[src/rtl/division_unit_pkg.sv]
// ---------------------------------------------------------------------------
// division_unit_pkg
// Shared definitions for the integer execution unit's divider.
//   div_uop_t    : division micro-op selected by the decoder (DIV/DIVU/REM/REMU)
//   DIV_LATENCY  : cycles from acceptance to the result strobe on the normal
//                  path, used by the ITU scheduler to reserve a writeback slot
//   twosNegate   : two's-complement negation shared by the operand absolute
//                  value and the final sign fix
// ---------------------------------------------------------------------------
package division_unit_pkg;

    typedef enum logic [1:0] {
        DIV_OP_DIV  = 2'b00,
        DIV_OP_DIVU = 2'b01,
        DIV_OP_REM  = 2'b10,
        DIV_OP_REMU = 2'b11
    } div_uop_t;

    localparam int DIV_LATENCY = 35;
    localparam int DIV_WIDTH   = 32;

    function automatic logic [DIV_WIDTH-1:0] twosNegate(input logic [DIV_WIDTH-1:0] value);
        return ~value + {{(DIV_WIDTH-1){1'b0}}, 1'b1};
    endfunction

    function automatic logic isSignedOp(input div_uop_t op);
        return (op == DIV_OP_DIV) || (op == DIV_OP_REM);
    endfunction

    function automatic logic isRemOp(input div_uop_t op);
        return (op == DIV_OP_REM) || (op == DIV_OP_REMU);
    endfunction

endpackage

[src/rtl/division_unit.sv]
// ---------------------------------------------------------------------------
// division_unit
// Iterative radix-2 restoring divider for RV32M DIV, DIVU, REM and REMU.
// One operation at a time: PREPARE (sign strip / special cases), 32 DIVIDE
// iterations, RESTORE (sign fix and result select), then back to IDLE.
//
// Ports
//   clk_i         in   clock
//   rst_i         in   asynchronous active-high reset
//   flush_i       in   abort the operation in flight, suppresses its result
//   data_valid_i  in   operands/opcode/tag valid, sampled only while idle
//   dividend_i    in   rs1
//   divisor_i     in   rs2
//   operation_i   in   div_uop_t opcode
//   tag_i         in   instruction tag
//   result_o      out  quotient or remainder (registered)
//   tag_o         out  tag belonging to result_o (registered)
//   data_valid_o  out  one-cycle result strobe (registered)
//   idle_o        out  unit can accept an operation this cycle
// ---------------------------------------------------------------------------
module division_unit
    import division_unit_pkg::*;
#(
    parameter int TAG_WIDTH = 6
) (
    input  logic                 clk_i,
    input  logic                 rst_i,
    input  logic                 flush_i,
    input  logic                 data_valid_i,
    input  logic [31:0]          dividend_i,
    input  logic [31:0]          divisor_i,
    input  logic [1:0]           operation_i,
    input  logic [TAG_WIDTH-1:0] tag_i,
    output logic [31:0]          result_o,
    output logic [TAG_WIDTH-1:0] tag_o,
    output logic                 data_valid_o,
    output logic                 idle_o
);

    typedef enum logic [1:0] {
        S_IDLE,
        S_PREPARE,
        S_DIVIDE,
        S_RESTORE
    } state_t;

    state_t                 r_state;
    state_t                 w_stateNext;

    // r_dividend shifts left each iteration and collects quotient bits in
    // its low end, so after 32 iterations it holds the quotient.
    logic [31:0]            r_dividend;
    logic [31:0]            r_divisor;
    logic [31:0]            r_rem;
    logic [4:0]             r_counter;
    div_uop_t               r_op;
    logic [TAG_WIDTH-1:0]   r_tag;
    logic                   r_quotSign;
    logic                   r_remSign;

    logic [31:0]            r_result;
    logic [TAG_WIDTH-1:0]   r_tagOut;
    logic                   r_validOut;

    logic                   w_accept;
    logic                   w_signedOp;
    logic                   w_remOp;
    logic                   w_divByZero;
    logic                   w_overflow;
    logic                   w_special;
    logic [31:0]            w_specialResult;
    logic [31:0]            w_absDividend;
    logic [31:0]            w_absDivisor;
    logic [32:0]            w_shifted;
    logic [32:0]            w_trial;
    logic                   w_borrow;
    logic [31:0]            w_remNext;
    logic [31:0]            w_quotFinal;
    logic [31:0]            w_remFinal;

    assign idle_o       = (r_state == S_IDLE);
    assign result_o     = r_result;
    assign tag_o        = r_tagOut;
    assign data_valid_o = r_validOut;

    assign w_accept   = data_valid_i && idle_o && !flush_i;
    assign w_signedOp = isSignedOp(r_op);
    assign w_remOp    = isRemOp(r_op);

    // Special cases are judged on the raw latched operands so that the
    // divide-by-zero remainder returns the dividend exactly as issued.
    assign w_divByZero = (r_divisor == 32'd0);
    assign w_overflow  = w_signedOp && (r_dividend == 32'h8000_0000)
                         && (r_divisor == 32'hFFFF_FFFF);
    assign w_special   = w_divByZero || w_overflow;

    always_comb begin
        w_specialResult = 32'd0;
        if (w_divByZero) begin
            w_specialResult = w_remOp ? r_dividend : 32'hFFFF_FFFF;
        end else if (w_overflow) begin
            w_specialResult = w_remOp ? 32'd0 : 32'h8000_0000;
        end
    end

    // The absolute value of 0x80000000 stays 0x80000000, which is the
    // correct magnitude when read as unsigned by the iteration.
    assign w_absDividend = (w_signedOp && r_dividend[31]) ? twosNegate(r_dividend) : r_dividend;
    assign w_absDivisor  = (w_signedOp && r_divisor[31])  ? twosNegate(r_divisor)  : r_divisor;

    // The partial remainder is always below the divisor, so the shifted
    // value is below twice the divisor.  A non-borrowing result therefore
    // fits in 32 bits and a borrowing one always wraps into bit 32, which
    // makes bit 32 of the 33-bit difference the borrow flag.
    assign w_shifted = {r_rem, r_dividend[31]};
    assign w_trial   = w_shifted - {1'b0, r_divisor};
    assign w_borrow  = w_trial[32];
    assign w_remNext = w_borrow ? w_shifted[31:0] : w_trial[31:0];

    assign w_quotFinal = r_quotSign ? twosNegate(r_dividend) : r_dividend;
    assign w_remFinal  = r_remSign  ? twosNegate(r_rem)      : r_rem;

    // State register.
    always_ff @(posedge clk_i or posedge rst_i) begin
        if (rst_i) begin
            r_state <= S_IDLE;
        end else begin
            r_state <= w_stateNext;
        end
    end

    // Next-state logic; a flush overrides every transition, including an
    // accept in the same cycle.
    always_comb begin
        w_stateNext = r_state;
        case (r_state)
            S_IDLE: begin
                if (w_accept) begin
                    w_stateNext = S_PREPARE;
                end
            end
            S_PREPARE: begin
                w_stateNext = w_special ? S_IDLE : S_DIVIDE;
            end
            S_DIVIDE: begin
                if (r_counter == 5'd0) begin
                    w_stateNext = S_RESTORE;
                end
            end
            S_RESTORE: begin
                w_stateNext = S_IDLE;
            end
            default: begin
                w_stateNext = S_IDLE;
            end
        endcase
        if (flush_i) begin
            w_stateNext = S_IDLE;
        end
    end

    // Datapath and output registers.  The strobe defaults low every cycle so
    // it can never stay high for two cycles; result and tag hold otherwise.
    always_ff @(posedge clk_i or posedge rst_i) begin
        if (rst_i) begin
            r_dividend <= 32'd0;
            r_divisor  <= 32'd0;
            r_rem      <= 32'd0;
            r_counter  <= 5'd0;
            r_op       <= DIV_OP_DIV;
            r_tag      <= '0;
            r_quotSign <= 1'b0;
            r_remSign  <= 1'b0;
            r_result   <= 32'd0;
            r_tagOut   <= '0;
            r_validOut <= 1'b0;
        end else begin
            r_validOut <= 1'b0;
            case (r_state)
                S_IDLE: begin
                    if (w_accept) begin
                        r_dividend <= dividend_i;
                        r_divisor  <= divisor_i;
                        r_op       <= div_uop_t'(operation_i);
                        r_tag      <= tag_i;
                    end
                end
                S_PREPARE: begin
                    r_rem      <= 32'd0;
                    r_counter  <= 5'd31;
                    r_dividend <= w_absDividend;
                    r_divisor  <= w_absDivisor;
                    r_quotSign <= w_signedOp && (r_dividend[31] ^ r_divisor[31]);
                    r_remSign  <= w_signedOp && r_dividend[31];
                    if (w_special && !flush_i) begin
                        r_result   <= w_specialResult;
                        r_tagOut   <= r_tag;
                        r_validOut <= 1'b1;
                    end
                end
                S_DIVIDE: begin
                    r_rem      <= w_remNext;
                    r_dividend <= {r_dividend[30:0], ~w_borrow};
                    r_counter  <= r_counter - 5'd1;
                end
                S_RESTORE: begin
                    if (!flush_i) begin
                        r_result   <= w_remOp ? w_remFinal : w_quotFinal;
                        r_tagOut   <= r_tag;
                        r_validOut <= 1'b1;
                    end
                end
                default: begin
                    r_counter <= 5'd0;
                end
            endcase
        end
    end

endmodule
[config.mk]
export PLATFORM = ihp-sg13g2
export DESIGN_NAME = division_unit
export DESIGN_NICKNAME = d
export VERILOG_FILES = /design/src/rtl/division_unit_pkg.sv /design/src/rtl/division_unit.sv
export SDC_FILE = /design/constraint.sdc
export NUM_CORES = 1
export LEC_CHECK = 0
export BUFFER_PORTS_ARGS = -buffer_cell sg13g2_buf_1
export CORE_MARGIN = 22
export CORE_UTILIZATION = 41
export CTS_CLUSTER_DIAMETER = 30
export DETAILED_ROUTE_END_ITERATION = 8
export SKIP_LAST_GASP = 1
export SYNTH_ARGS = -nofsm -noshare
export SYNTH_HDL_FRONTEND = slang
export SYNTH_SLANG_ARGS = --single-unit
[constraint.sdc]
create_clock -name clk_i -period 5.4 [get_ports clk_i]
set_input_delay 0.27 -clock clk_i [delete_from_list [all_inputs] [get_ports clk_i]]
set_output_delay 0.27 -clock clk_i [all_outputs]
set_load 0.02 [all_outputs]
==> results.ini, run 1 <==
[route]
metal2Wirelength_um = 24900
dr_wl_metal4_um = 2070
detail_route.iter0.violations = 681
dr_total_vias = 11900
drt-total-wl_um = 52000
detail_route.wl_per_cell_um = 29.0
first_pass_iters = 6
routed_via_density = 6.64
routed-wl-metal3_um = 25100
ant_nets = 0
drc_errors = 0

[clocking]
cts_tree = built
htree_levels = 5
cts.repair.resized = 0
cts.reportedPaths.clkPinSlew_ps = 30
cts_buffer_depth = 3
postCtsSetupRepairBufs = 0
cts_sinks = 152
cts_root_buffer = buf_8
numCtsBuffers = 49
clock_latency_ps = 380
postCtsHoldBufs = 0

[finish]
fill_cells = 3295
final_area_um2 = 23900
multi_input_area_um2 = 12500
drive_gt1_frac = 0.0451
antenna_cells = 0
nets = 1865
seq_area_um2 = 7450
area_growth_pct = 8.38

[global_route]
grt-ovfl-total = 0
busiest_layer = Metal2
antenna_found_initial = 0
grt_pass1_vias = 11700
gr-usage-metal2 = 0.200
grtUsagemetal4 = 0.00419
metal3_usage = 0.153
grt_max_degree = 17
grt_pass1_wl_um = 79700
grt_usage = 0.0882

[yosys]
syn_area_per_cell_um2 = 13.3
synth_cell_type_count = 36
yosysTopAreaCellShare = 0.338
syn-cell-area_um2 = 22000
synthTopCellsByArea = dfrbpq_1 34%, o21ai_1 11%, nand2_1 5.1%
yosysSeqAreaShare = 0.338
synth.net_count = 1729
synth_top_cell_by_area = dfrbpq_1
ys_warn_count = 1
synth_ff_type = dfrbpq_1
syn_inst = 1653
synth-seq-cells = 152

[timing]
finalHoldViolations = 0
rsz0062_at_grt = false
finalSetupViolCount = 0
max_freq_mhz = 290
period_needed_ps = 3440
fin_crit_sh = 0.638
slew_viol_final = 0
drv_fanout = 1
worst_pin_slew_ps = 453
finClkSkew_ps = 18.4
setup_tns_ps = 0
setup_ws_ps = 1960
slew_headroom = 0.819

[die]
die_h_um = 276
tapCellCount = 0
rows = 61
die_width_um = 276
die_area_um2 = 76100
start_util = 0.413
coreArea_um2 = 53300
io_pins = 116

[placed_design]
pre_cts_ws_ps = 2000
place_area_um2 = 22300
io_buffers = 115
dp_hpwl_um = 41700
gp_congestion = 0.534

[critical_path]
endpoint_kind = flop
arrival_ps = 3710
required_ps = 5660
cp_max_fo = 8
critPathLaunchType = flop
critical_path_class = reg2reg

[power]
power_density_nw_per_um2 = 194
power_leakage_nw = 1960
finalPower_mw = 4.63
peakVddDrop_uv = 2940

[worst_hold_path]
hold_path_class = in2reg

[run_status]
violations = max-fanout violations
status = finished, violations left

[run]
cap_violations = 0

-- layer usage --
metal / vias up / part of all wire
Metal3: 306 / 0.48
Metal4: 6 / 0.040
Metal2: 5551 / 0.48
Metal5: - / 0.00063
Metal1: 6051 / -
-- cell type report --
cell class                      instances  share of cell area
Multi-Input combinational cell       1245               0.524
Sequential cell                       152               0.312
Timing Repair Buffer                  283              0.0860
Clock buffer                           49              0.0630
Inverter                               58              0.0135
Clock inverter                          8             0.00182
-- synth_stat cells, types with 33 or more instances --
master,n
nor2b_1,33
buf_2,47
nand3_1,48
inv_1,57
a22oi_1,65
nor2_1,141
nand2_1,156
nand2b_1,58
nor3_1,52
mux2_1,49
o21ai_1,267
buf_1,130
xor2_1,34
a21oi_1,113
xnor2_1,73
dfrbpq_1,152
-- kinds of logic (layout without fill, tap and decap cells) --
family                    after synthesis  in the layout  synth area share
muxes                                  49             49            0.0404
buffers and inverters                 256            398            0.0943
xor gates and xnor gates              107            107            0.0705
DFF                                   152            152             0.338
and+or+nand+nor                       599            599             0.241
AOI/OAI and AO/OA                     490            490             0.216
-- worst max-delay path: stages (launching register included) --
cell,delay [ps]
dfrbpq_1,250
nor4_2,230
nand4_1,350
or4_1,310
nand2b_1,150
nand2b_2,170
nor3_2,140
nand2b_2,90
nand3b_1,210
nor3_2,250
nor2_2,110
a21o_1,230
buf_1,190
buf_1,190
buf_1,170
buf_1,170
a21o_1,140
-- through the flow --
step | hold WS, ps | std cells | utilization
after floorplan | 283 | 1653 | -
after global placement | 275 | 1738 | 0.419
after detailed placement | 274 | 1738 | 0.419
after CTS | 56.1 | 1795 | 0.448
after global routing | 58.5 | 1795 | 0.448
final | 90.5 | 1795 | 0.448
-- placed cells by master (no fill, tap or decap), types with 10 or more instances in the layout --
| cell type | instances |
|---|---|
| dfrbpq_1 | 152 |
| nor2_1 | 141 |
| or2_1 | 14 |
| nand4_1 | 13 |
| a22oi_1 | 65 |
| mux2_1 | 49 |
| inv_1 | 65 |
| a21o_1 | 25 |
| o21ai_1 | 267 |
| nor2b_1 | 33 |
| nor4_2 | 14 |
| nand2_1 | 156 |
| a21oi_1 | 113 |
| nand3b_1 | 10 |
| a221oi_1 | 20 |
| buf_1 | 283 |
| xor2_1 | 34 |
| nor4_1 | 16 |
| nor3_1 | 52 |
| and2_1 | 11 |
| xnor2_1 | 73 |
| buf_16 | 16 |
| nand3_1 | 48 |
| buf_8 | 33 |
| nand2b_1 | 58 |
-- where the power goes --
| group | switching, mW | total, mW | internal, mW |
|---|---|---|---|
| Clock | 0.410 | 1.29 | 0.883 |
| Sequential | 0.225 | 2.04 | 1.82 |
| Combinational | 0.771 | 1.29 | 0.517 |
-- sequential cells by signal, summed over array words and instances (netlist names) --
signal	cells
data_valid_o	1
r_quotSign	1
r_counter	5
r_tag	6
result_o	32
tag_o	6
r_op	2
r_rem	32
r_divisor	32
r_dividend	32
r_state	2
r_remSign	1
-- worst paths after layout --
path | cells past startpoint | endpoint | slack, ps | from
max | 16 | result_o[10]$_DFFE_PP0P_ | 1960 | r_divisor[3]$_DFFE_PP0P_
max in group asynchronous | 8 | r_dividend[12]$_DFFE_PP0P_ | 3690 | rst_i
min in group asynchronous | 2 | r_divisor[23]$_DFFE_PP0P_ | 220 | rst_i
max reg2reg | 16 | result_o[10]$_DFFE_PP0P_ | 1960 | r_divisor[3]$_DFFE_PP0P_
min | 2 | r_tag[5]$_DFFE_PP0P_ | 90 | tag_i[5]
min reg2reg | 2 | result_o[18]$_DFFE_PP0P_ | 280 | result_o[18]$_DFFE_PP0P_
No activity file was read; power rests on OpenSTA's default activity.
==> run 2, diff against run 1 <==
Clock period 5.4 ns to 2.8 ns, I/O delays scaled along.
==> results.ini, run 2 (same netlist as run 1, synthesis figures left out) <==
[clocking]
cts_root_buffer = buf_8
htree_levels = 5
numCtsBuffers = 49
cts.reportedPaths.clkPinSlew_ps = 30
clock_latency_ps = 380
cts_buffer_depth = 3
cts_tree = built
cts_sinks = 152

[critical_path]
path_common_cell = buf_1
crit_start = r_rem[1]$_DFFE_PP0P_
endpoint_kind = flop
r2r_cells = 27
crit_path_end = result_o[15]$_DFFE_PP0P_
required_ps = 3060
critPathMaxStageDelay_ps = 240
r2r_setup_slack_ps = -20
rr_startpoint = r_rem[1]$_DFFE_PP0P_
slowest_stage = dfrbpq_1
worstReg2RegEnd = result_o[15]$_DFFE_PP0P_
critical_path_class = reg2reg
critPathLaunchType = flop
cp_max_fo = 7
arrival_ps = 3070

[finish]
stdcell_count = 1921
fill_cells = 3188
area_growth_pct = 14.8
final_common_cell = buf_1
nets = 1991
drive_gt1_frac = 0.0547
fin_util = 0.474
antenna_cells = 0
layout_common_cells = 352 x buf_1, 267 x o21ai_1, 156 x nand2_1

[run_status]
violations = max-fanout violations, negative setup slack
status = finished, violations left

[timing]
slew_headroom = 0.791
setup_ws_ps = -16.0
whs_ps = 26.2
slew_viol_final = 0
finalSetupViolCount = 1
finClkSkew_ps = 8.08
period_needed_ps = 2820
fin_crit_sh = 1.01
rsz0062_at_grt = true
drv_fanout = 1
worst_pin_slew_ps = 525
finalHoldViolations = 0
max_freq_mhz = 355
setup_tns_ps = -16.0

[global_route]
antenna_found_initial = 0
grt_max_degree = 17
grt_usage = 0.0929
grt_pass1_vias = 12100
grt_pass1_wl_um = 83400
grt-ovfl-total = 0

[placed_design]
dp_hpwl_um = 43700
post-place-cells = 1800
io_buffers = 115
pre_cts_ws_ps = 56.5
gp_congestion = 0.524

[die]
tapCellCount = 0
die_h_um = 276
io_pins = 116
die_area_um2 = 76100
coreArea_um2 = 53300
die_width_um = 276
rows = 61
start_util = 0.413

[route]
drt-total-wl_um = 55000
detail_route.iter0.violations = 814
detail_route.wl_per_cell_um = 28.7
ant_nets = 0
first_pass_iters = 5
routed-wl-metal3_um = 25500
metal2Wirelength_um = 26300
top_layer_used = Metal5
drc_errors = 0
routed_via_density = 6.59
dr_total_vias = 12700
dr_wl_metal4_um = 3180

[power]
power_density_nw_per_um2 = 368
peakVddDrop_uv = 9100
power_leakage_nw = 1890

[worst_hold_path]
hold_path_class = in2reg
min_from = divisor_i[7]
min_path_cells = 3

[run]
cap_violations = 0

-- run 2: cell types whose count changed in the layout (fill, tap and decap cells not counted), moves of 3 or more --
cell	before	now
dlygate4sd3_1	0	38
buf_2	0	12
buf_1	283	352
buf_8	33	36
buf_4	0	3
-- run 2: worst min path at each step --
stage                          endpoint  slack (ps)
2_1_floorplan    r_state[1]$_DFFE_PP0P_         200
3_3_place_gp   result_o[22]$_DFFE_PP0P_         280
6_report       r_divisor[7]$_DFFE_PP0P_          30
5_1_grt        r_divisor[7]$_DFFE_PP0P_           8
4_1_cts        r_divisor[7]$_DFFE_PP0P_           2
3_5_place_dp   result_o[22]$_DFFE_PP0P_         280
-- run 2: where the power goes --
group	switching, mW	internal, mW	total (mW)
Sequential	0.355	3.51	3.86
Clock	0.816	1.70	2.52
Combinational	1.70	1.21	2.91
-- run 2: layout make-up --
cell class	instances	area, µm²	share of cell area
sequential	152	7450	0.295
clock buffer	49	1500	0.0595
clock inverter	8	43.5	0.00172
inverter	58	323	0.0128
multi-input combinational	1245	12500	0.495
timing repair buffer	409	3440	0.136
-- run 2: metrics by stage --
step / area [µm²] / power (mW)
floorplan: 22000 / 5.87
global route: 25300 / 9.74
detailed placement: 22900 / 6.51
finish: 25300 / 9.29
global placement: 22900 / 6.45
CTS: 25100 / 9.06
-- run 2: critical path, delay by kind of cell (launching register included) --
family	cells	cell delay, ps
buf+inv	18	1280
simple gates	6	900
compound gates	3	270
flops	1	240
-- run 2: per-layer routing --
metal	up-vias	global-route usage
Metal1	6300	-
Metal2	5855	0.218
Metal3	496	0.157
Metal4	7	0.00317
Metal5	-	0
-- run 2: what timing repair did --
item | in CTS | in global routing
hold endpoints to repair | 38 | 0
hold buffers | 38 | 0
gates resized for setup | 0 | 6
setup buffers | 0 | 26
endpoints found under the setup margin | 0 | 49
==> run 3, diff against run 2 <==
Settings changed: ABC_CLOCK_PERIOD_IN_PS from default to 3400.
Clock period 2.8 ns to 3.4 ns, I/O delays scaled along.
==> results.ini, run 3 (same netlist as run 1, synthesis figures left out) <==
[global_route]
grt_pass1_vias = 11700
grt_max_degree = 17
grt_usage = 0.0897
grt-ovfl-total = 0
grt_pass1_wl_um = 80500
antenna_found_initial = 0

[die]
coreArea_um2 = 53300
tapCellCount = 0
die_area_um2 = 76100
io_pins = 116
start_util = 0.413
die_h_um = 276
rows = 61
die_width_um = 276

[placed_design]
pre_cts_ws_ps = 389
io_buffers = 115
post-place-cells = 1746
dp_hpwl_um = 42000
gp_congestion = 0.525

[finish]
final_common_cell = buf_1
drive_gt1_frac = 0.0455
area_growth_pct = 10.1
antenna_cells = 0
fin_util = 0.455
stdcell_count = 1823
layout_common_cells = 289 x buf_1, 267 x o21ai_1, 156 x nand2_1
nets = 1893

[clocking]
cts_tree = built
cts_buffer_depth = 3
cts_sinks = 152
htree_levels = 5
clock_latency_ps = 380
postCtsSetupRepairBufs = 0
cts.reportedPaths.clkPinSlew_ps = 30
cts_root_buffer = buf_8
numCtsBuffers = 49

[timing]
finalHoldViolations = 0
period_needed_ps = 3100
setup_ws_ps = 299
setup_tns_ps = 0
max_freq_mhz = 323
rsz0062_at_grt = false
whs_ps = 21.5
finalSetupViolCount = 0
worst_pin_slew_ps = 434
slew_viol_final = 0
finClkSkew_ps = 9.16
fin_crit_sh = 0.912
slew_headroom = 0.827
drv_fanout = 1

[power]
seqPwrFrac = 0.440
power_leakage_nw = 1930
power_density_nw_per_um2 = 304
p_comb_frac = 0.279
p_int_mw = 5.13
switching_share = 0.305
peakVddDrop_uv = 4300
power_switching_mw = 2.25
clkPwrFrac = 0.281

[run_status]
status = finished, violations left
violations = max-fanout violations

[critical_path]
arrival_ps = 3360
endpoint_kind = flop
cp_max_fo = 8
critPathLaunchType = flop
critical_path_class = reg2reg
required_ps = 3660
critPathMaxStageDelay_ps = 300
slowest_stage = or4_1
crit_chain = nor4_2 > nand4_1 > or4_1 > nand2b_1 > nand2b_2 > nor3_2 > nand2b_2 > nand3b_1 > nor3_2 > nor2_2 > a21o_1 > buf_2 > buf_1 > nor4_2 > a21o_1

[route]
ant_nets = 0
detail_route.wl_per_cell_um = 29.0
drc_errors = 0
detail_route.iter0.violations = 717
drt-total-wl_um = 52900
routed_via_density = 6.63
first_pass_iters = 5
dr_total_vias = 12100

[worst_hold_path]
hold_path_class = in2reg

[run]
cap_violations = 0

## run 3: cell count changes in the layout (fill, tap and decap cells not counted), sizes merged
| cell | delta |
|---|---|
| dlygate4sd3 | -18 |
| buf | -80 |
## run 3: what timing repair did
item	4_1_cts	5_1_grt
gates resized for setup	0	0
hold buffers	20	0
hold endpoints to repair	19	0
## run 3: cell type report
cell class / instances / area [µm²]
Clock buffer: 49 / 1500
Timing Repair Buffer: 311 / 2440
Sequential cell: 152 / 7450
Multi-Input combinational cell: 1245 / 12500
Clock inverter: 8 / 43.5
Fill cell: 3313 / 29100
Inverter: 58 / 321
## run 3: metrics by stage
| stage | area (µm²) | total power, mW |
|---|---|---|
| 2_1_floorplan | 22000 | 4.85 |
| 3_3_place_gp | 22400 | 5.24 |
| 3_5_place_dp | 22400 | 5.28 |
| 4_1_cts | 24300 | 7.37 |
| 5_1_grt | 24300 | 7.75 |
| 6_report | 24300 | 7.39 |
## run 3: power by group through the flow
stage	Clock [mW]	Combinational (mW)	Sequential (mW)
finish	2.08	2.06	3.25
CTS	2.09	2.04	3.24
global route	2.17	2.28	3.30
floorplan	0	1.84	3.00
detailed placement	0	2.01	3.26
global placement	0	1.98	3.25
## run 3: routing by layer
metal | GRT usage | wire [µm]
Metal2 | 0.205 | 24900
Metal3 | 0.157 | 25800
Metal4 | 0.00113 | 2210
Metal5 | 0 | 10
## run 3: final timing paths
check / from / endpoint / slack (ps) / cells past startpoint
setup / recovery: r_divisor[3]$_DFFE_PP0P_ / result_o[5]$_DFFE_PP0P_ / 300 / 15
hold reg to reg: result_o[25]$_DFFE_PP0P_ / result_o[25]$_DFFE_PP0P_ / 280 / 2
max in group asynchronous: rst_i / r_dividend[26]$_DFFE_PP0P_ / 2350 / 5
setup reg to reg: r_divisor[3]$_DFFE_PP0P_ / result_o[5]$_DFFE_PP0P_ / 300 / 15
hold / removal: divisor_i[5] / r_divisor[5]$_DFFE_PP0P_ / 20 / 3
min in group asynchronous: rst_i / r_tag[5]$_DFFE_PP0P_ / 230 / 2
## run 3: critical path: cells and delay by family, from the launching register on
kind	cells	cell delay, ps
buffers and inverters	2	360
flip-flops	1	260
AO/OA/AOI/OAI	2	350
AND/OR/NAND/NOR	11	2010
